[src/rtl/vga_scan_mouse_controller_pkg.sv]
// Shared VGA timing constants, vertical state encoding and the cursor clamp helper.
// Default timing is 640x480@60 (800x525 total).
package vga_timing_pkg;

  localparam int H_ACTIVE = 640;
  localparam int H_FP     = 16;
  localparam int H_SYNC   = 96;
  localparam int H_BP     = 48;
  localparam int H_TOTAL  = H_ACTIVE + H_FP + H_SYNC + H_BP;

  localparam int V_ACTIVE = 480;
  localparam int V_FP     = 10;
  localparam int V_SYNC   = 2;
  localparam int V_BP     = 33;
  localparam int V_TOTAL  = V_ACTIVE + V_FP + V_SYNC + V_BP;

  localparam int CURSOR_SIZE  = 20;
  localparam int MOUSE_INIT_X = 310;
  localparam int MOUSE_INIT_Y = 230;

  typedef enum logic [1:0] {
    VS_ACTIVE,
    VS_FRONT,
    VS_SYNC,
    VS_BACK
  } vstate_t;

  // Saturate a signed 12-bit sum into the unsigned range [0, hi].
  function automatic logic [10:0] clamp(input logic signed [11:0] v,
                                        input logic signed [11:0] hi);
    if (v < 12'sd0) begin
      return 11'd0;
    end else if (v > hi) begin
      return hi[10:0];
    end else begin
      return v[10:0];
    end
  endfunction

endpackage

[src/rtl/vga_scan_mouse_controller_if.sv]
// Mouse movement packet handshake between the PS/2 decoder (master) and the controller (slave).
interface vga_scan_mouse_controller_if;
  logic              move_valid;
  logic signed [8:0] move_dx;
  logic signed [8:0] move_dy;
  logic              move_ready;

  modport master (output move_valid, output move_dx, output move_dy, input move_ready);
  modport slave  (input move_valid, input move_dx, input move_dy, output move_ready);
endinterface

[src/rtl/vga_scan_mouse_controller_tracker.sv]
// Cursor accumulator: clamps each accepted packet into the pending position and
// copies it to the visible position on the frame-boundary commit strobe.
module vga_mouse_tracker
  import vga_timing_pkg::*;
#(
  parameter int X_MAX  = vga_timing_pkg::H_ACTIVE - vga_timing_pkg::CURSOR_SIZE,
  parameter int Y_MAX  = vga_timing_pkg::V_ACTIVE - vga_timing_pkg::CURSOR_SIZE,
  parameter int INIT_X = vga_timing_pkg::MOUSE_INIT_X,
  parameter int INIT_Y = vga_timing_pkg::MOUSE_INIT_Y
) (
  input  logic                         clk,
  input  logic                         reset,
  input  logic                         commit,
  vga_scan_mouse_controller_if.slave   mv,
  output logic [10:0]                  mouse_x,
  output logic [10:0]                  mouse_y
);

  logic [10:0]        pend_x_reg;
  logic [10:0]        pend_y_reg;
  logic [10:0]        mouse_x_reg;
  logic [10:0]        mouse_y_reg;
  logic               accept;
  logic signed [11:0] sum_x;
  logic signed [11:0] sum_y;

  // Refusing packets on the commit clk keeps pend stable while it is copied.
  assign mv.move_ready = !reset && !commit;
  assign accept        = mv.move_valid && mv.move_ready;

  // Screen Y grows downward while mouse dy is positive-up, hence the subtraction.
  assign sum_x = $signed({1'b0, pend_x_reg}) + $signed({{3{mv.move_dx[8]}}, mv.move_dx});
  assign sum_y = $signed({1'b0, pend_y_reg}) - $signed({{3{mv.move_dy[8]}}, mv.move_dy});

  always_ff @(posedge clk) begin
    if (reset) begin
      pend_x_reg  <= 11'(INIT_X);
      pend_y_reg  <= 11'(INIT_Y);
      mouse_x_reg <= 11'(INIT_X);
      mouse_y_reg <= 11'(INIT_Y);
    end else begin
      if (accept) begin
        pend_x_reg <= clamp(sum_x, 12'(X_MAX));
        pend_y_reg <= clamp(sum_y, 12'(Y_MAX));
      end
      if (commit) begin
        mouse_x_reg <= pend_x_reg;
        mouse_y_reg <= pend_y_reg;
      end
    end
  end

  assign mouse_x = mouse_x_reg;
  assign mouse_y = mouse_y_reg;

endmodule

[src/rtl/vga_scan_mouse_controller.sv]
// VGA scan timing plus frame-synchronous mouse cursor position.
// Define VGA_SYNC_DELAY_EN to add one pix_ce register stage on hsync/vsync/video_active.
module vga_scan_mouse_controller #(
  parameter int H_ACTIVE     = vga_timing_pkg::H_ACTIVE,
  parameter int H_FP         = vga_timing_pkg::H_FP,
  parameter int H_SYNC       = vga_timing_pkg::H_SYNC,
  parameter int H_BP         = vga_timing_pkg::H_BP,
  parameter int V_ACTIVE     = vga_timing_pkg::V_ACTIVE,
  parameter int V_FP         = vga_timing_pkg::V_FP,
  parameter int V_SYNC       = vga_timing_pkg::V_SYNC,
  parameter int V_BP         = vga_timing_pkg::V_BP,
  parameter int CURSOR_SIZE  = vga_timing_pkg::CURSOR_SIZE,
  parameter int MOUSE_INIT_X = vga_timing_pkg::MOUSE_INIT_X,
  parameter int MOUSE_INIT_Y = vga_timing_pkg::MOUSE_INIT_Y
) (
  input  logic                         clk,
  input  logic                         reset,
  input  logic                         pix_ce,
  vga_scan_mouse_controller_if.slave   mv,
  output logic [9:0]                   xPixel,
  output logic [8:0]                   yPixel,
  output logic                         video_active,
  output logic                         hsync,
  output logic                         vsync,
  output logic                         frame_start,
  output logic [10:0]                  mouseX,
  output logic [10:0]                  mouseY
);

  import vga_timing_pkg::*;

  localparam int H_TOTAL  = H_ACTIVE + H_FP + H_SYNC + H_BP;
  localparam int V_TOTAL  = V_ACTIVE + V_FP + V_SYNC + V_BP;
  localparam int HS_START = H_ACTIVE + H_FP;
  localparam int HS_END   = HS_START + H_SYNC;

  logic [9:0] h_cnt_reg, h_cnt_next;
  logic [9:0] v_cnt_reg, v_cnt_next;
  vstate_t    vstate_reg, vstate_next;
  logic       line_end;
  logic       commit;
  logic       active_now, hsync_now, vsync_now;

  logic [9:0] x_pixel_reg;
  logic [8:0] y_pixel_reg;
  logic       video_active_reg, hsync_reg, vsync_reg;

  assign line_end = (h_cnt_reg == 10'(H_TOTAL - 1));
  // The commit clk is the pix_ce that starts the first blanking line.
  assign commit      = pix_ce && !reset && (h_cnt_reg == 10'd0) && (v_cnt_reg == 10'(V_ACTIVE));
  assign frame_start = commit;

  always_comb begin
    h_cnt_next = h_cnt_reg;
    v_cnt_next = v_cnt_reg;
    if (pix_ce) begin
      if (line_end) begin
        h_cnt_next = 10'd0;
        v_cnt_next = (v_cnt_reg == 10'(V_TOTAL - 1)) ? 10'd0 : v_cnt_reg + 10'd1;
      end else begin
        h_cnt_next = h_cnt_reg + 10'd1;
      end
    end
  end

  always_comb begin
    vstate_next = vstate_reg;
    if (pix_ce && line_end) begin
      case (vstate_reg)
        VS_ACTIVE: if (v_cnt_reg == 10'(V_ACTIVE - 1))                   vstate_next = VS_FRONT;
        VS_FRONT:  if (v_cnt_reg == 10'(V_ACTIVE + V_FP - 1))            vstate_next = VS_SYNC;
        VS_SYNC:   if (v_cnt_reg == 10'(V_ACTIVE + V_FP + V_SYNC - 1))   vstate_next = VS_BACK;
        VS_BACK:   if (v_cnt_reg == 10'(V_TOTAL - 1))                    vstate_next = VS_ACTIVE;
        default:                                                         vstate_next = VS_ACTIVE;
      endcase
    end
    active_now = (h_cnt_reg < 10'(H_ACTIVE)) && (vstate_reg == VS_ACTIVE);
    hsync_now  = !((h_cnt_reg >= 10'(HS_START)) && (h_cnt_reg < 10'(HS_END)));
    vsync_now  = (vstate_reg != VS_SYNC);
  end

  always_ff @(posedge clk) begin
    if (reset) begin
      h_cnt_reg        <= 10'd0;
      v_cnt_reg        <= 10'd0;
      vstate_reg       <= VS_ACTIVE;
      x_pixel_reg      <= 10'd0;
      y_pixel_reg      <= 9'd0;
      video_active_reg <= 1'b0;
      hsync_reg        <= 1'b1;
      vsync_reg        <= 1'b1;
    end else if (pix_ce) begin
      h_cnt_reg        <= h_cnt_next;
      v_cnt_reg        <= v_cnt_next;
      vstate_reg       <= vstate_next;
      x_pixel_reg      <= active_now ? h_cnt_reg : 10'd0;
      y_pixel_reg      <= active_now ? v_cnt_reg[8:0] : 9'd0;
      video_active_reg <= active_now;
      hsync_reg        <= hsync_now;
      vsync_reg        <= vsync_now;
    end
  end

  assign xPixel = x_pixel_reg;
  assign yPixel = y_pixel_reg;

`ifdef VGA_SYNC_DELAY_EN
  // Extra stage lines sync/blank up with a registered RGB path.
  logic hsync_dly_reg, vsync_dly_reg, video_active_dly_reg;

  always_ff @(posedge clk) begin
    if (reset) begin
      hsync_dly_reg        <= 1'b1;
      vsync_dly_reg        <= 1'b1;
      video_active_dly_reg <= 1'b0;
    end else if (pix_ce) begin
      hsync_dly_reg        <= hsync_reg;
      vsync_dly_reg        <= vsync_reg;
      video_active_dly_reg <= video_active_reg;
    end
  end

  assign hsync        = hsync_dly_reg;
  assign vsync        = vsync_dly_reg;
  assign video_active = video_active_dly_reg;
`else
  assign hsync        = hsync_reg;
  assign vsync        = vsync_reg;
  assign video_active = video_active_reg;
`endif

  vga_mouse_tracker #(
    .X_MAX  (H_ACTIVE - CURSOR_SIZE),
    .Y_MAX  (V_ACTIVE - CURSOR_SIZE),
    .INIT_X (MOUSE_INIT_X),
    .INIT_Y (MOUSE_INIT_Y)
  ) u_tracker (
    .clk     (clk),
    .reset   (reset),
    .commit  (commit),
    .mv      (mv),
    .mouse_x (mouseX),
    .mouse_y (mouseY)
  );

endmodule
[src/flat_wrapper.sv]
// flat-port wrapper written by rule: the top's interface ports become plain ports
module vga_scan_mouse_controller_flat import vga_timing_pkg::*;
#(
  parameter int H_ACTIVE     = vga_timing_pkg::H_ACTIVE,
  parameter int H_FP         = vga_timing_pkg::H_FP,
  parameter int H_SYNC       = vga_timing_pkg::H_SYNC,
  parameter int H_BP         = vga_timing_pkg::H_BP,
  parameter int V_ACTIVE     = vga_timing_pkg::V_ACTIVE,
  parameter int V_FP         = vga_timing_pkg::V_FP,
  parameter int V_SYNC       = vga_timing_pkg::V_SYNC,
  parameter int V_BP         = vga_timing_pkg::V_BP,
  parameter int CURSOR_SIZE  = vga_timing_pkg::CURSOR_SIZE,
  parameter int MOUSE_INIT_X = vga_timing_pkg::MOUSE_INIT_X,
  parameter int MOUSE_INIT_Y = vga_timing_pkg::MOUSE_INIT_Y
)
  (clk, reset, pix_ce, xPixel, yPixel, video_active, hsync, vsync, frame_start, mouseX, mouseY, mv_move_valid, mv_move_dx, mv_move_dy, mv_move_ready);
  vga_scan_mouse_controller_if mv_i ();
  input  logic clk;
  input  logic reset;
  input  logic pix_ce;
  output logic [9:0] xPixel;
  output logic [8:0] yPixel;
  output logic video_active;
  output logic hsync;
  output logic vsync;
  output logic frame_start;
  output logic [10:0] mouseX;
  output logic [10:0] mouseY;
  input wire logic [$bits(mv_i.move_valid)-1:0] mv_move_valid;
  input wire logic [$bits(mv_i.move_dx)-1:0] mv_move_dx;
  input wire logic [$bits(mv_i.move_dy)-1:0] mv_move_dy;
  output wire logic [$bits(mv_i.move_ready)-1:0] mv_move_ready;
  assign mv_i.move_valid = mv_move_valid;
  assign mv_i.move_dx = mv_move_dx;
  assign mv_i.move_dy = mv_move_dy;
  assign mv_move_ready = mv_i.move_ready;
  vga_scan_mouse_controller #(.H_ACTIVE(H_ACTIVE), .H_FP(H_FP), .H_SYNC(H_SYNC), .H_BP(H_BP), .V_ACTIVE(V_ACTIVE), .V_FP(V_FP), .V_SYNC(V_SYNC), .V_BP(V_BP), .CURSOR_SIZE(CURSOR_SIZE), .MOUSE_INIT_X(MOUSE_INIT_X), .MOUSE_INIT_Y(MOUSE_INIT_Y)) u_core (.clk(clk), .reset(reset), .pix_ce(pix_ce), .mv(mv_i), .xPixel(xPixel), .yPixel(yPixel), .video_active(video_active), .hsync(hsync), .vsync(vsync), .frame_start(frame_start), .mouseX(mouseX), .mouseY(mouseY));
endmodule
[config.mk]
export PLATFORM = ihp-sg13g2
export DESIGN_NAME = vga_scan_mouse_controller_flat
export DESIGN_NICKNAME = d
export VERILOG_FILES = /design/src/rtl/vga_scan_mouse_controller_pkg.sv /design/src/rtl/vga_scan_mouse_controller_if.sv /design/src/rtl/vga_scan_mouse_controller_tracker.sv /design/src/rtl/vga_scan_mouse_controller.sv /design/src/flat_wrapper.sv
export SDC_FILE = /design/constraint.sdc
export NUM_CORES = 1
export LEC_CHECK = 0
export CAP_MARGIN = 0
export CORE_MARGIN = 17
export CORE_UTILIZATION = 30
export DETAILED_ROUTE_END_ITERATION = 16
export DONT_BUFFER_PORTS = 1
export PLACE_DENSITY = 0.42
export SLEW_MARGIN = 20
export SYNTH_ARGS = -nofsm -noshare
export SYNTH_HDL_FRONTEND = slang
export SYNTH_SLANG_ARGS = --single-unit
[constraint.sdc]
create_clock -name clk -period 2.9 [get_ports clk]
set_input_delay 0.29 -clock clk [delete_from_list [all_inputs] [get_ports clk]]
set_output_delay 0.29 -clock clk [all_outputs]
set_load 0.1 [all_outputs]
[ihp-sg13g2_excerpts/config.mk]
# Some lines of ihp-sg13g2/config.mk
# A value set with ?= is a default, which the design's own settings replace.
export DONT_USE_CELLS += \
sg13g2_lgcp_1 \
sg13g2_sighold \
sg13g2_slgcp_1 \
sg13g2_dfrbp_2
export MIN_ROUTING_LAYER    ?= Metal2
export MAX_ROUTING_LAYER    ?= Metal5
[ihp-sg13g2_excerpts/tech.lef]
# Some lines of ihp-sg13g2/lef/sg13g2_tech.lef
LAYER Metal2
  TYPE ROUTING ;
  DIRECTION VERTICAL ;
  PITCH 0.48 ;
  WIDTH 0.20 ;
END Metal2
LAYER Metal3
  TYPE ROUTING ;
  DIRECTION HORIZONTAL ;
  PITCH 0.42 ;
  WIDTH 0.20 ;
END Metal3
LAYER Metal4
  TYPE ROUTING ;
  DIRECTION VERTICAL ;
  PITCH 0.48 ;
  WIDTH 0.20 ;
END Metal4
LAYER Metal5
  TYPE ROUTING ;
  DIRECTION HORIZONTAL ;
  PITCH 0.42 ;
  WIDTH 0.20 ;
END Metal5
# Some lines of ihp-sg13g2/lef/sg13g2_stdcell.lef
SITE CoreSite
  CLASS CORE ;
  SIZE 0.48 BY 3.78 ;
END CoreSite
[ihp-sg13g2_excerpts/setRC.tcl]
# Some lines of ihp-sg13g2/setRC.tcl
# kohm/um and pF/um, for estimates until the routed wires are extracted.
set_layer_rc -layer Metal2 -resistance 2.53519E-03 -capacitance 1.69121E-04
set_layer_rc -layer Metal3 -resistance 1.54329E-03 -capacitance 1.82832E-04
set_layer_rc -layer Metal4 -resistance 6.31424E-04 -capacitance 1.66454E-04
set_layer_rc -layer Metal5 -resistance 6.84051E-04 -capacitance 8.57431E-05
set_wire_rc -signal -resistance 2.07259E-03 -capacitance 1.73072E-04
set_wire_rc -clock -resistance 2.48603E-03 -capacitance 1.44812E-04
[ihp-sg13g2_excerpts/cells.lib]
/* Parts of the Liberty data used for synthesis and timing (excerpt, values as in the source). It
   holds, for a selection of cell families, the type with the most total area after synthesis of run
   1. Some cells of the worst setup path after synthesis of run 1 are included. Some of that path's
   arcs have their delay table, with only the index points near the path's slews and loads. Further
   tables are examples, with their first few index points only. Everything else is left out. */
/* ihp-sg13g2/lib/sg13g2_stdcell_typ_1p20V_25C.lib */
library (sg13g2_stdcell_typ_1p20V_25C) {
  delay_model : table_lookup;
  capacitive_load_unit (1,pf);
  leakage_power_unit : "1pW";
  time_unit : "1ns";
  voltage_unit : "1V";
  nom_temperature : 25;
  nom_voltage : 1.2;
  operating_conditions (sg13g2_stdcell_typ_1p20V_25C) {
    process : 1;
    temperature : 25;
    voltage : 1.2;
  }
  power_lut_template (POWER_7x7ds1) {
    variable_1 : input_transition_time;
    variable_2 : total_output_net_capacitance;
  }
  lu_table_template (TIMING_DELAY_7x7ds1) {
    variable_1 : input_net_transition;
    variable_2 : total_output_net_capacitance;
  }
  power_lut_template (passive_POWER_7x1ds1) {
    variable_1 : input_transition_time;
  }
  cell (sg13g2_a21oi_1) {
    area : 9.072;
    pin (Y) {
      direction : "output";
      function : "!((A1*A2)+B1)";
      timing () {
        related_pin : "A2";
        timing_sense : negative_unate;
        timing_type : combinational;
        cell_rise (TIMING_DELAY_7x7ds1) {
          index_1 ("0.0966, 0.174, 0.3294");
          index_2 ("0.001, 0.0234");
          values ( \
            "0.0831245, 0.219637", \
            "0.100136, 0.247476", \
            "0.12236, 0.296557" \
          );
        }
      }
    }
    pin (A1) {
      direction : "input";
      capacitance : 0.00301392;
      rise_capacitance : 0.00298592;
      fall_capacitance : 0.00304192;
    }
    pin (A2) {
      direction : "input";
      capacitance : 0.00304949;
      rise_capacitance : 0.00309582;
      fall_capacitance : 0.00300316;
    }
    pin (B1) {
      direction : "input";
      capacitance : 0.00287829;
      rise_capacitance : 0.0029488;
      fall_capacitance : 0.00280779;
    }
  }
  cell (sg13g2_buf_1) {
    area : 7.2576;
    pin (X) {
      direction : "output";
      function : "A";
      timing () {
        related_pin : "A";
        timing_sense : positive_unate;
        timing_type : combinational;
        cell_fall (TIMING_DELAY_7x7ds1) {
          index_1 ("0.0186, 0.0966, 0.174, 0.3294, 0.6408");
          index_2 ("0.0234, 0.039");
          values ( \
            "0.107891, 0.142774", \
            "0.142136, 0.177085", \
            "0.163464, 0.198522", \
            "0.194589, 0.229552", \
            "0.237272, 0.27227" \
          );
        }
      }
    }
    pin (A) {
      direction : "input";
      capacitance : 0.00226339;
      rise_capacitance : 0.00229273;
      fall_capacitance : 0.00223405;
    }
  }
  cell (sg13g2_dfrbpq_1) {
    area : 48.9888;
    cell_leakage_power : 510.516;
    pin (Q) {
      direction : "output";
      function : "IQ";
    }
    pin (CLK) {
      direction : "input";
      capacitance : 0.00276968;
      rise_capacitance : 0.00296935;
      fall_capacitance : 0.00253673;
      internal_power () {
        rise_power (passive_POWER_7x1ds1) {
          index_1 ("0.0186, 0.0966");
          values ( \
            "0.0110468, 0.0106605" \
          );
        }
      }
    }
    pin (D) {
      direction : "input";
      capacitance : 0.00141962;
      rise_capacitance : 0.00140953;
      fall_capacitance : 0.00142972;
    }
    pin (RESET_B) {
      direction : "input";
      capacitance : 0.00508666;
      rise_capacitance : 0.00509659;
      fall_capacitance : 0.00507838;
    }
    ff (IQ,IQN) {
      clear : "RESET_B'";
      clocked_on : "CLK";
      next_state : "D";
    }
  }
  cell (sg13g2_inv_1) {
    area : 5.4432;
    pin (Y) {
      direction : "output";
      function : "!(A)";
      timing () {
        related_pin : "A";
        timing_sense : negative_unate;
        timing_type : combinational;
        cell_rise (TIMING_DELAY_7x7ds1) {
          index_1 ("0.0186, 0.0966");
          index_2 ("0.001, 0.0234");
          values ( \
            "0.0205647, 0.0848969", \
            "0.0398334, 0.127379" \
          );
        }
      }
    }
    pin (A) {
      direction : "input";
      capacitance : 0.00286745;
      rise_capacitance : 0.0029192;
      fall_capacitance : 0.00281571;
    }
  }
  cell (sg13g2_nand2_1) {
    area : 7.2576;
    cell_leakage_power : 81.2456;
    pin (Y) {
      direction : "output";
      function : "!(A*B)";
      timing () {
        related_pin : "A";
        timing_sense : negative_unate;
        timing_type : combinational;
        cell_rise (TIMING_DELAY_7x7ds1) {
          index_1 ("0.0186, 0.0966, 0.174");
          index_2 ("0.001, 0.0234");
          values ( \
            "0.022718, 0.0868603", \
            "0.0437056, 0.129513", \
            "0.0541793, 0.163308" \
          );
        }
      }
    }
    pin (A) {
      direction : "input";
      capacitance : 0.00288593;
      rise_capacitance : 0.00292764;
      fall_capacitance : 0.00284422;
    }
    pin (B) {
      direction : "input";
      capacitance : 0.00297812;
      rise_capacitance : 0.00309603;
      fall_capacitance : 0.0028602;
    }
  }
  cell (sg13g2_nor4_1) {
    area : 10.8864;
    pin (Y) {
      direction : "output";
      function : "!(A+B+C+D)";
      timing () {
        related_pin : "A";
        timing_sense : negative_unate;
        timing_type : combinational;
        cell_fall (TIMING_DELAY_7x7ds1) {
          index_1 ("0.0186, 0.0966, 0.174");
          index_2 ("0.001, 0.0234");
          values ( \
            "0.0294734, 0.0841917", \
            "0.0639679, 0.132061", \
            "0.0853392, 0.169681" \
          );
        }
      }
    }
    pin (A) {
      direction : "input";
      capacitance : 0.00298675;
      rise_capacitance : 0.0029524;
      fall_capacitance : 0.00302109;
    }
    pin (B) {
      direction : "input";
      capacitance : 0.003003;
      rise_capacitance : 0.00299387;
      fall_capacitance : 0.00301212;
    }
    pin (C) {
      direction : "input";
      capacitance : 0.00297233;
      rise_capacitance : 0.00298617;
      fall_capacitance : 0.00295848;
    }
    pin (D) {
      direction : "input";
      capacitance : 0.00283259;
      rise_capacitance : 0.00292446;
      fall_capacitance : 0.00274073;
    }
  }
  cell (sg13g2_o21ai_1) {
    area : 9.072;
    cell_leakage_power : 126.64;
    pin (Y) {
      direction : "output";
      function : "!((A1+A2)*B1)";
      internal_power () {
        related_pin : "B1";
        rise_power (POWER_7x7ds1) {
          index_1 ("0.0186, 0.0966, 0.174");
          index_2 ("0.001, 0.0234, 0.039");
          values ( \
            "0.00172614, 0.00224959, 0.00224182", \
            "0.00156982, 0.00200902, 0.00204874", \
            "0.00172095, 0.00186158, 0.00200056" \
          );
        }
      }
    }
    pin (A1) {
      direction : "input";
      capacitance : 0.00337155;
      rise_capacitance : 0.00346418;
      fall_capacitance : 0.00327892;
    }
    pin (A2) {
      direction : "input";
      capacitance : 0.0033406;
      rise_capacitance : 0.00352754;
      fall_capacitance : 0.00315366;
    }
    pin (B1) {
      direction : "input";
      capacitance : 0.00320963;
      rise_capacitance : 0.00329962;
      fall_capacitance : 0.00311964;
    }
  }
}
==> The excerpt's cells in the synthesized netlist of run 1 <==
{ "synth_cells_by_type": {"columns": ["lib_cell", "count", "area_um2"], "rows": [
  ["dfrbpq_1", 82, 4017.1],
  ["o21ai_1", 60, 544.3],
  ["nand2_1", 69, 500.8],
  ["a21oi_1", 37, 335.7],
  ["buf_1", 43, 312.1],
  ["inv_1", 25, 136.1],
  ["nor4_1", 7, 76.2],
  ["other types (28)", 314, 3330.1],
  ["total", 637, 9252.3]
]} }

==> Slew, load and delay along the worst setup path after synthesis of run 1 <==
No wires, ideal clock.
{ "synth_launch": {"path_type": "input to register", "input_arrival_ns": 0.2900} }
{ "synth_path_arcs": {"columns": ["lib_cell", "arc", "edge_in_out", "in_slew_ns", "fanout", "load_pF", "arc_delay_ns", "out_arrival_ns"], "rows": [
  ["buf_4", "A -> X", "fall -> fall", 0.0000, 8, 0.0251, 0.0702, 0.3602],
  ["inv_1", "A -> Y", "fall -> rise", 0.0334, 4, 0.0105, 0.0533, 0.4135],
  ["nor4_1", "A -> Y", "rise -> fall", 0.0526, 1, 0.0028, 0.0495, 0.4630],
  ["nand2_1", "A -> Y", "fall -> rise", 0.0370, 2, 0.0053, 0.0409, 0.5039],
  ["nor2_1", "B -> Y", "rise -> fall", 0.0381, 3, 0.0073, 0.0436, 0.5475],
  ["nor2_1", "B -> Y", "fall -> rise", 0.0390, 3, 0.1057, 0.6507, 1.1982],
  ["nand2_1", "B -> Y", "rise -> fall", 0.8679, 5, 0.0127, 0.2556, 1.4538],
  ["buf_1", "A -> X", "fall -> fall", 0.1894, 10, 0.0302, 0.1819, 1.6357],
  ["buf_1", "A -> X", "fall -> fall", 0.1019, 10, 0.0299, 0.1582, 1.7940],
  ["a21oi_1", "A2 -> Y", "fall -> rise", 0.0998, 1, 0.0031, 0.0970, 1.8909],
  ["nand2b_1", "B -> Y", "rise -> fall", 0.0661, 1, 0.0014, 0.0540, 1.9449]
]} }
{ "synth_path_end": {"arrival_ns": 1.9449, "required_time_ns": 2.7790, "slack_ns": 0.8341} }

==> flow_metrics.py, run 1 <==
metrics = {
    "critical_path": {
        "cp-start-kind": "flop",
        "crit_path_end": "u_core.u_tracker.pend_x_reg[7]",
        "reg2reg_slack_ns": 0.36,
        "timing.rr.start": "u_core.u_tracker.pend_x_reg[1]",
        "crit_path_max_fanout": 8,
        "slowest_delay_ns": 0.40,
        "required_ns": 3.08,
        "crit_cells": 12,
        "crit_chain": "buf_1, a22oi_1, o21ai_1, a21oi_1, a221oi_1, mux2_1, a221oi_1, or2_1, a22oi_1, o21ai_1, a22oi_1, a21o_1",
        "cp_top_family": "compound AO/OA/AOI/OAI gates",
        "worst-setup-path-type": "reg2reg",
        "cp_common_cell": "a22oi_1",
        "worst-r2r-cell-count": 12,
        "end_kind": "flop",
        "cp-startpoint": "u_core.u_tracker.pend_x_reg[1]",
        "rr_endpoint": "u_core.u_tracker.pend_x_reg[7]",
        "cp.arrival_ns": 2.71,
        "critical_path.n_buffers_inverters": 1,
        "cp_slowest_cell": "o21ai_1",
    },
    "drt": {
        "wirelength_um": 18300,
        "drt_iter0_drc": 186,
        "metal3WireLength_um": 8600,
        "firstDrtPassIters": 4,
        "drc": 0,
        "avgRoutedWirePerCell_um": 25.5,
        "dr_wl_metal4_um": 198,
        "vias": 4213,
        "via_per_inst": 5.88,
        "ant_nets": 0,
        "wl_metal2_um": 9460,
    },
    "power": {
        "switching_share_pct": 20.7,
        "p_int_mw": 2.56,
        "ir_worst_vdd_mv": 3.03,
        "pwr-share-comb_pct": 12.1,
        "leakage_nw": 1250,
        "pwr-share-seq_pct": 50.0,
        "power_density_nw_per_um2": 312,
        "p_switching_uw": 667,
        "clock_power_share_pct": 37.9,
    },
    "global_route": {
        "grt_pass1_wl_um": 28700,
        "grt_use_total_pct": 5.67,
        "antenna_found_initial": 0,
        "grt-ovfl-total": 0,
        "grt_pass1_vias": 4357,
        "grt_max_degree": 69,
    },
    "sta": {
        "hold_viol_final": 0,
        "finalHoldWorstSlack_ns": 0.0465,
        "finalSetupTns_ns": 0,
        "fin_skew_ns": 0.0109,
        "drv_fanout": 1,
        "maxSlewViolCount": 0,
        "worst_pin_slew_ns": 0.734,
        "setup-violations-final": 0,
        "fin_crit_ns": 2.54,
        "finalCritPeriodShare_pct": 87.4,
        "fmax_ghz": 0.394,
        "max_slew_margin_pct": 70.7,
        "grt_setup_unrepaired": "false",
    },
    "synth": {
        "ys_seq_area_share_pct": 43.4,
        "yosysUniqueCellTypes": 35,
        "syn_inst": 637,
        "syn_area_per_cell_um2": 14.5,
        "synth_seq_cells": 82,
        "synth_ff_type": "dfrbpq_1",
        "syn-cell-area_um2": 9250,
        "synth_warnings": 1,
    },
    "finish": {
        "drive_gt1_share_pct": 3.49,
        "final_cell_mix": "82 x dfrbpq_1, 82 x tiehi, 69 x nand2_1, 65 x nor2_1, 60 x o21ai_1",
        "seqCellArea_um2": 4020,
        "nets": 726,
        "multi_input_area_um2": 4570,
        "area_delta_synth_final_pct": 11.6,
        "insertedDiodeCount": 0,
        "fillers": 1992,
        "design_area_um2": 10300,
    },
    "floorplan": {
        "dieArea_um2": 43900,
        "tapCellCount": 0,
        "num_rows": 45,
        "die_x_um": 210,
        "io_pins": 68,
        "core-area_um2": 29800,
        "fp.dieH_um": 210,
        "start_util_pct": 31.1,
    },
    "place": {
        "port_buffers": 0,
        "dp_hpwl_um": 14000,
        "globalplace.congestion": 0.507,
        "placed_cell_area_um2": 9500,
    },
    "clock_tree": {
        "cts_buffers": 17,
        "cts_tree": "done",
        "clock-sinks": 82,
        "ctsHoldBuffers": 0,
        "clock-root-buffer": "buf_8",
        "cts_repair_resize_count": 0,
        "clock_latency_ns": 0.30,
        "h-tree-depth": 4,
        "cts_setup_buffers": 0,
        "clk_pin_slew_ns": 0.03,
        "clockBufferDepth": 2,
    },
    "run": {
        "max-cap-violations": 0,
    },
    "min_path": {
        "hp-class": "in2reg",
        "hold_path_startpoint": "reset",
        "whs_path_depth": 1,
    },
    "outcome": {
        "violations": "max-fanout violations",
        "status": "complete, but fails checks",
    },
}
==> power by group through the flow <==
| stage | Sequential [mW] | Combinational, mW | Clock, mW |
|---|---|---|---|
| 2_1_floorplan | 1.59 | 0.384 | 0 |
| 3_3_place_gp | 1.63 | 0.385 | 0 |
| 3_5_place_dp | 1.63 | 0.387 | 0 |
| 4_1_cts | 1.61 | 0.389 | 1.25 |
| 5_1_grt | 1.62 | 0.440 | 1.30 |
| 6_report | 1.61 | 0.389 | 1.22 |
==> cell type report <==
| class | instances | area share [%] |
|---|---|---|
| multi-input cells | 471 | 44.2 |
| flip-flops and latches | 82 | 38.9 |
| clock buffers | 17 | 7.26 |
| tie cells | 85 | 5.98 |
| repair buffers | 21 | 1.48 |
| inverters | 26 | 1.42 |
| clock inverters | 14 | 0.738 |
==> worst register-to-register path, stage delays in order (launching register included) <==
cell	delay, ns
dfrbpq_1	0.21
buf_1	0.14
a22oi_1	0.11
o21ai_1	0.17
a21oi_1	0.11
a221oi_1	0.29
mux2_1	0.24
a221oi_1	0.26
or2_1	0.13
a22oi_1	0.06
o21ai_1	0.40
a22oi_1	0.17
a21o_1	0.13
==> cells in the mapped netlist, types with 4 or more instances <==
| cell type | instances | area [um^2] |
|---|---|---|
| or3_1 | 5 | 63.5 |
| or2_1 | 9 | 81.6 |
| xnor2_1 | 19 | 276 |
| nor4_1 | 7 | 76.2 |
| and2_1 | 17 | 154 |
| nor2_1 | 65 | 472 |
| nor2b_1 | 15 | 136 |
| nor3_1 | 14 | 127 |
| mux2_1 | 4 | 72.6 |
| a21oi_1 | 37 | 336 |
| buf_1 | 43 | 312 |
| nand4_1 | 9 | 98.0 |
| buf_8 | 4 | 94.3 |
| a21o_1 | 11 | 140 |
| xor2_1 | 17 | 247 |
| nand2_1 | 69 | 501 |
| nand3b_1 | 8 | 102 |
| buf_4 | 4 | 58.1 |
| buf_2 | 5 | 45.4 |
| dfrbpq_1 | 82 | 4020 |
| nand3_1 | 24 | 218 |
| inv_1 | 25 | 136 |
| nand2b_1 | 24 | 218 |
| o21ai_1 | 60 | 544 |
| a221oi_1 | 13 | 189 |
| a22oi_1 | 30 | 325 |
| and4_1 | 4 | 58.1 |
==> logic make-up after synthesis <==
| logic type | share of synthesized area, % |
|---|---|
| buffers and inverters | 7.10 |
| AOI/OAI and AO/OA | 17.0 |
| DFF | 43.4 |
| xor gates and xnor gates | 5.65 |
| and+or+nand+nor | 25.8 |
| muxes | 0.784 |
| other | 0.157 |
==> how the worst min path moves through the flow <==
stage | endpoint | slack (ns)
4_1_cts | u_core.yPixel[1] | 0.05
5_1_grt | u_core.yPixel[1] | 0.01
3_5_place_dp | u_core.vstate_reg[0] | 0.31
3_3_place_gp | u_core.vstate_reg[0] | 0.32
6_report | u_core.v_cnt_reg[0] | 0.05
2_1_floorplan | u_core.vstate_reg[0] | 0.29
==> per-layer routing <==
layer   vias up  part of all wire [%]  GRT usage, %
Metal5        -                0.0055             0
Metal1     2314                     -             -
Metal3       39                    47          9.73
Metal2     1858                    52          13.3
Metal4        2                   1.1             0
==> stage by stage <==
step           setup slack (ns)  total power [mW]  util (%)  instances
2_1_floorplan             0.834              1.97         -        720
3_3_place_gp              0.424              2.01      31.9        685
3_5_place_dp              0.394              2.01      31.9        685
4_1_cts                   0.379              3.26      34.6        716
5_1_grt                   0.113              3.36      34.6        716
6_report                  0.364              3.22      34.6        716
(Power assumes the default switching activity.)
==> run 2: changes to the inputs <==
Settings changed: ABC_AREA set to 1, PLACE_DENSITY 0.42 to 0.43.
==> run 2 against run 1 <==
Effect of this change: the run still ends with max-fanout violations unresolved; combinational power down 27%; wire length is 11% lower; highest routed layer unchanged; first-iteration DRC count decreased by 52%; final area down 7.3%.
==> flow_metrics.py, run 2 <==
metrics = {
    "critical_path": {
        "crit_path_max_fanout": 8,
        "worst-r2r-cell-count": 11,
        "timing.rr.start": "u_core.v_cnt_reg[5]",
        "cp-start-kind": "flop",
        "required_ns": 2.61,
        "rr_endpoint": "u_core.u_tracker.pend_x_reg[8]",
        "reg2reg_slack_ns": 0.84,
        "worst-setup-path-type": "reg2out",
        "end_kind": "output pin",
        "cp.arrival_ns": 1.97,
    },
    "clock_tree": {
        "cts_repair_resize_count": 0,
        "clock-sinks": 82,
        "clock_latency_ns": 0.31,
        "clockBufferDepth": 2,
        "cts_buffers": 17,
        "clk_pin_slew_ns": 0.03,
        "clock-root-buffer": "buf_8",
        "h-tree-depth": 4,
        "cts_tree": "done",
    },
    "floorplan": {
        "core-area_um2": 26800,
        "tapCellCount": 0,
        "io_pins": 68,
        "start_util_pct": 30.6,
        "fp.dieH_um": 200,
        "num_rows": 43,
        "die_x_um": 200,
        "dieArea_um2": 39800,
    },
    "power": {
        "pwr-share-seq_pct": 51.0,
        "clock_power_share_pct": 39.8,
        "leakage_nw": 1110,
        "power_density_nw_per_um2": 323,
        "pwr-share-comb_pct": 9.2,
        "ir_worst_vdd_mv": 5.46,
        "p_switching_uw": 598,
        "p_int_mw": 2.49,
        "switching_share_pct": 19.4,
    },
    "min_path": {
        "whs_path_depth": 1,
        "hold_path_startpoint": "reset",
        "min_to": "u_core.v_cnt_reg[8]",
        "hp-class": "in2reg",
    },
    "global_route": {
        "grt_pass1_wl_um": 25400,
        "grt_max_degree": 61,
        "antenna_found_initial": 0,
        "grt-ovfl-total": 0,
        "grt_use_total_pct": 5.72,
        "grt_pass1_vias": 3773,
    },
    "place": {
        "port_buffers": 0,
        "globalplace.congestion": 0.478,
        "dp_hpwl_um": 12700,
        "dp_cells": 639,
    },
    "synth": {
        "syn_area_per_cell_um2": 14.5,
        "syn_inst": 567,
        "synth_ff_type": "dfrbpq_1",
        "synth_top_area_share_pct": 48.9,
        "synth_commonest_cells": "82 x dfrbpq_1, 77 x nand2_1, 76 x nor2_1",
        "synth_most_common_cell": "dfrbpq_1",
        "ys_seq_area_share_pct": 48.9,
        "yosysUniqueCellTypes": 34,
        "yosysTopAreaCell": "dfrbpq_1",
        "synth_warnings": 1,
        "syn-cell-area_um2": 8220,
        "synth.area.top_cells": "dfrbpq_1 49%, nand2_1 6.8%, nor2_1 6.7%, o21ai_1 5.1%, inv_1 3.8%",
        "synth_seq_cells": 82,
    },
    "sta": {
        "fmax_ghz": 0.443,
        "maxSlewViolCount": 0,
        "grt_setup_unrepaired": "false",
        "fin_crit_ns": 2.26,
        "max_slew_margin_pct": 77.4,
        "finalCritPeriodShare_pct": 77.9,
        "fin_skew_ns": 0.0226,
        "setup-violations-final": 0,
        "drv_fanout": 1,
        "hold_viol_final": 0,
        "worst_pin_slew_ns": 0.567,
        "finalSetupTns_ns": 0,
    },
    "finish": {
        "insertedDiodeCount": 0,
        "final_cell_mix": "82 x dfrbpq_1, 82 x tiehi, 77 x nand2_1, 76 x nor2_1, 72 x inv_1",
        "fillers": 1772,
        "drive_gt1_share_pct": 8.79,
        "stdcell_count": 671,
        "area_delta_synth_final_pct": 16.4,
        "nets": 681,
    },
    "drt": {
        "wirelength_um": 16300,
        "drt_iter0_drc": 89,
        "vias": 3624,
        "via_per_inst": 5.40,
        "ant_nets": 0,
        "firstDrtPassIters": 4,
        "drc": 0,
        "avgRoutedWirePerCell_um": 24.3,
    },
    "run": {
        "max-cap-violations": 0,
    },
    "outcome": {
        "status": "complete, but fails checks",
        "violations": "max-fanout violations",
    },
}
[run 2: cells by family after synthesis]
kind of cell,share of synthesized area [%]
buffers and inverters,6.42
AOI/OAI and AO/OA,11.5
and+or+nand+nor,28.8
xor gates and xnor gates,4.24
other,0.177
DFF,48.9
[run 2: per-layer routing]
layer,track usage [%],vias to the layer above,routed length (um)
Metal5,0,-,14
Metal2,14.8,1573,9330
Metal4,0,2,91
Metal1,-,2027,-
Metal3,8.77,22,6870
[run 2: worst max path at each step]
stage                                   start                        endpoint  slack, ns  depth (start not counted)
after global placement    u_core.v_cnt_reg[5]  u_core.u_tracker.pend_x_reg[8]       0.93                         11
after global routing      u_core.v_cnt_reg[5]                   mv_move_ready       0.38                          6
after floorplan                        pix_ce     u_core.u_tracker.mouse_x[2]       1.20                          8
final                     u_core.v_cnt_reg[5]                   mv_move_ready       0.64                          6
after CTS                 u_core.v_cnt_reg[5]                   mv_move_ready       0.58                          6
after detailed placement  u_core.v_cnt_reg[5]  u_core.u_tracker.pend_x_reg[8]       0.82                         11
[run 2: repair_timing]
| action | in CTS | in global routing |
|---|---|---|
| hold buffers | 0 | 1 |
| setup buffers | 0 | 0 |
| hold endpoints to repair | 0 | 1 |
[run 2: cell type report]
type	instances	area, um^2	area share (%)
tie cells	85	617	6.44
multi-input cells	398	3660	38.2
clock buffers	17	749	7.83
flip-flops and latches	82	4020	42.0
repair buffers	13	103	1.08
inverters	62	348	3.64
clock inverters	14	76.2	0.796
[run 2: worst max-delay path: stages, from the launching register on]
cell and delay, ns:
dfrbpq_1 0.21, inv_1 0.09, nor3_1 0.25, nand4_1 0.19
nor4_2 0.30, nor2_1 0.22, buf_1 0.40
[run 2: power by group through the flow]
stage	logic (mW)	clock network, mW	registers (mW)
6_report	0.285	1.23	1.58
5_1_grt	0.325	1.32	1.58
4_1_cts	0.285	1.26	1.58
3_5_place_dp	0.283	0	1.59
3_3_place_gp	0.282	0	1.59
2_1_floorplan	0.245	0	1.58
[run 2: per-stage QoR]
stage	worst slack, ns	instance area (um^2)	util, %	hold slack (ns)	total power, mW
floorplan	1.20	8820	-	0.289	1.83
global placement	0.931	8730	32.5	0.309	1.87
detailed placement	0.824	8730	32.5	0.308	1.87
CTS	0.578	9560	35.6	0.0476	3.13
global route	0.385	9570	35.7	0.0350	3.22
finish	0.641	9570	35.7	0.0487	3.09
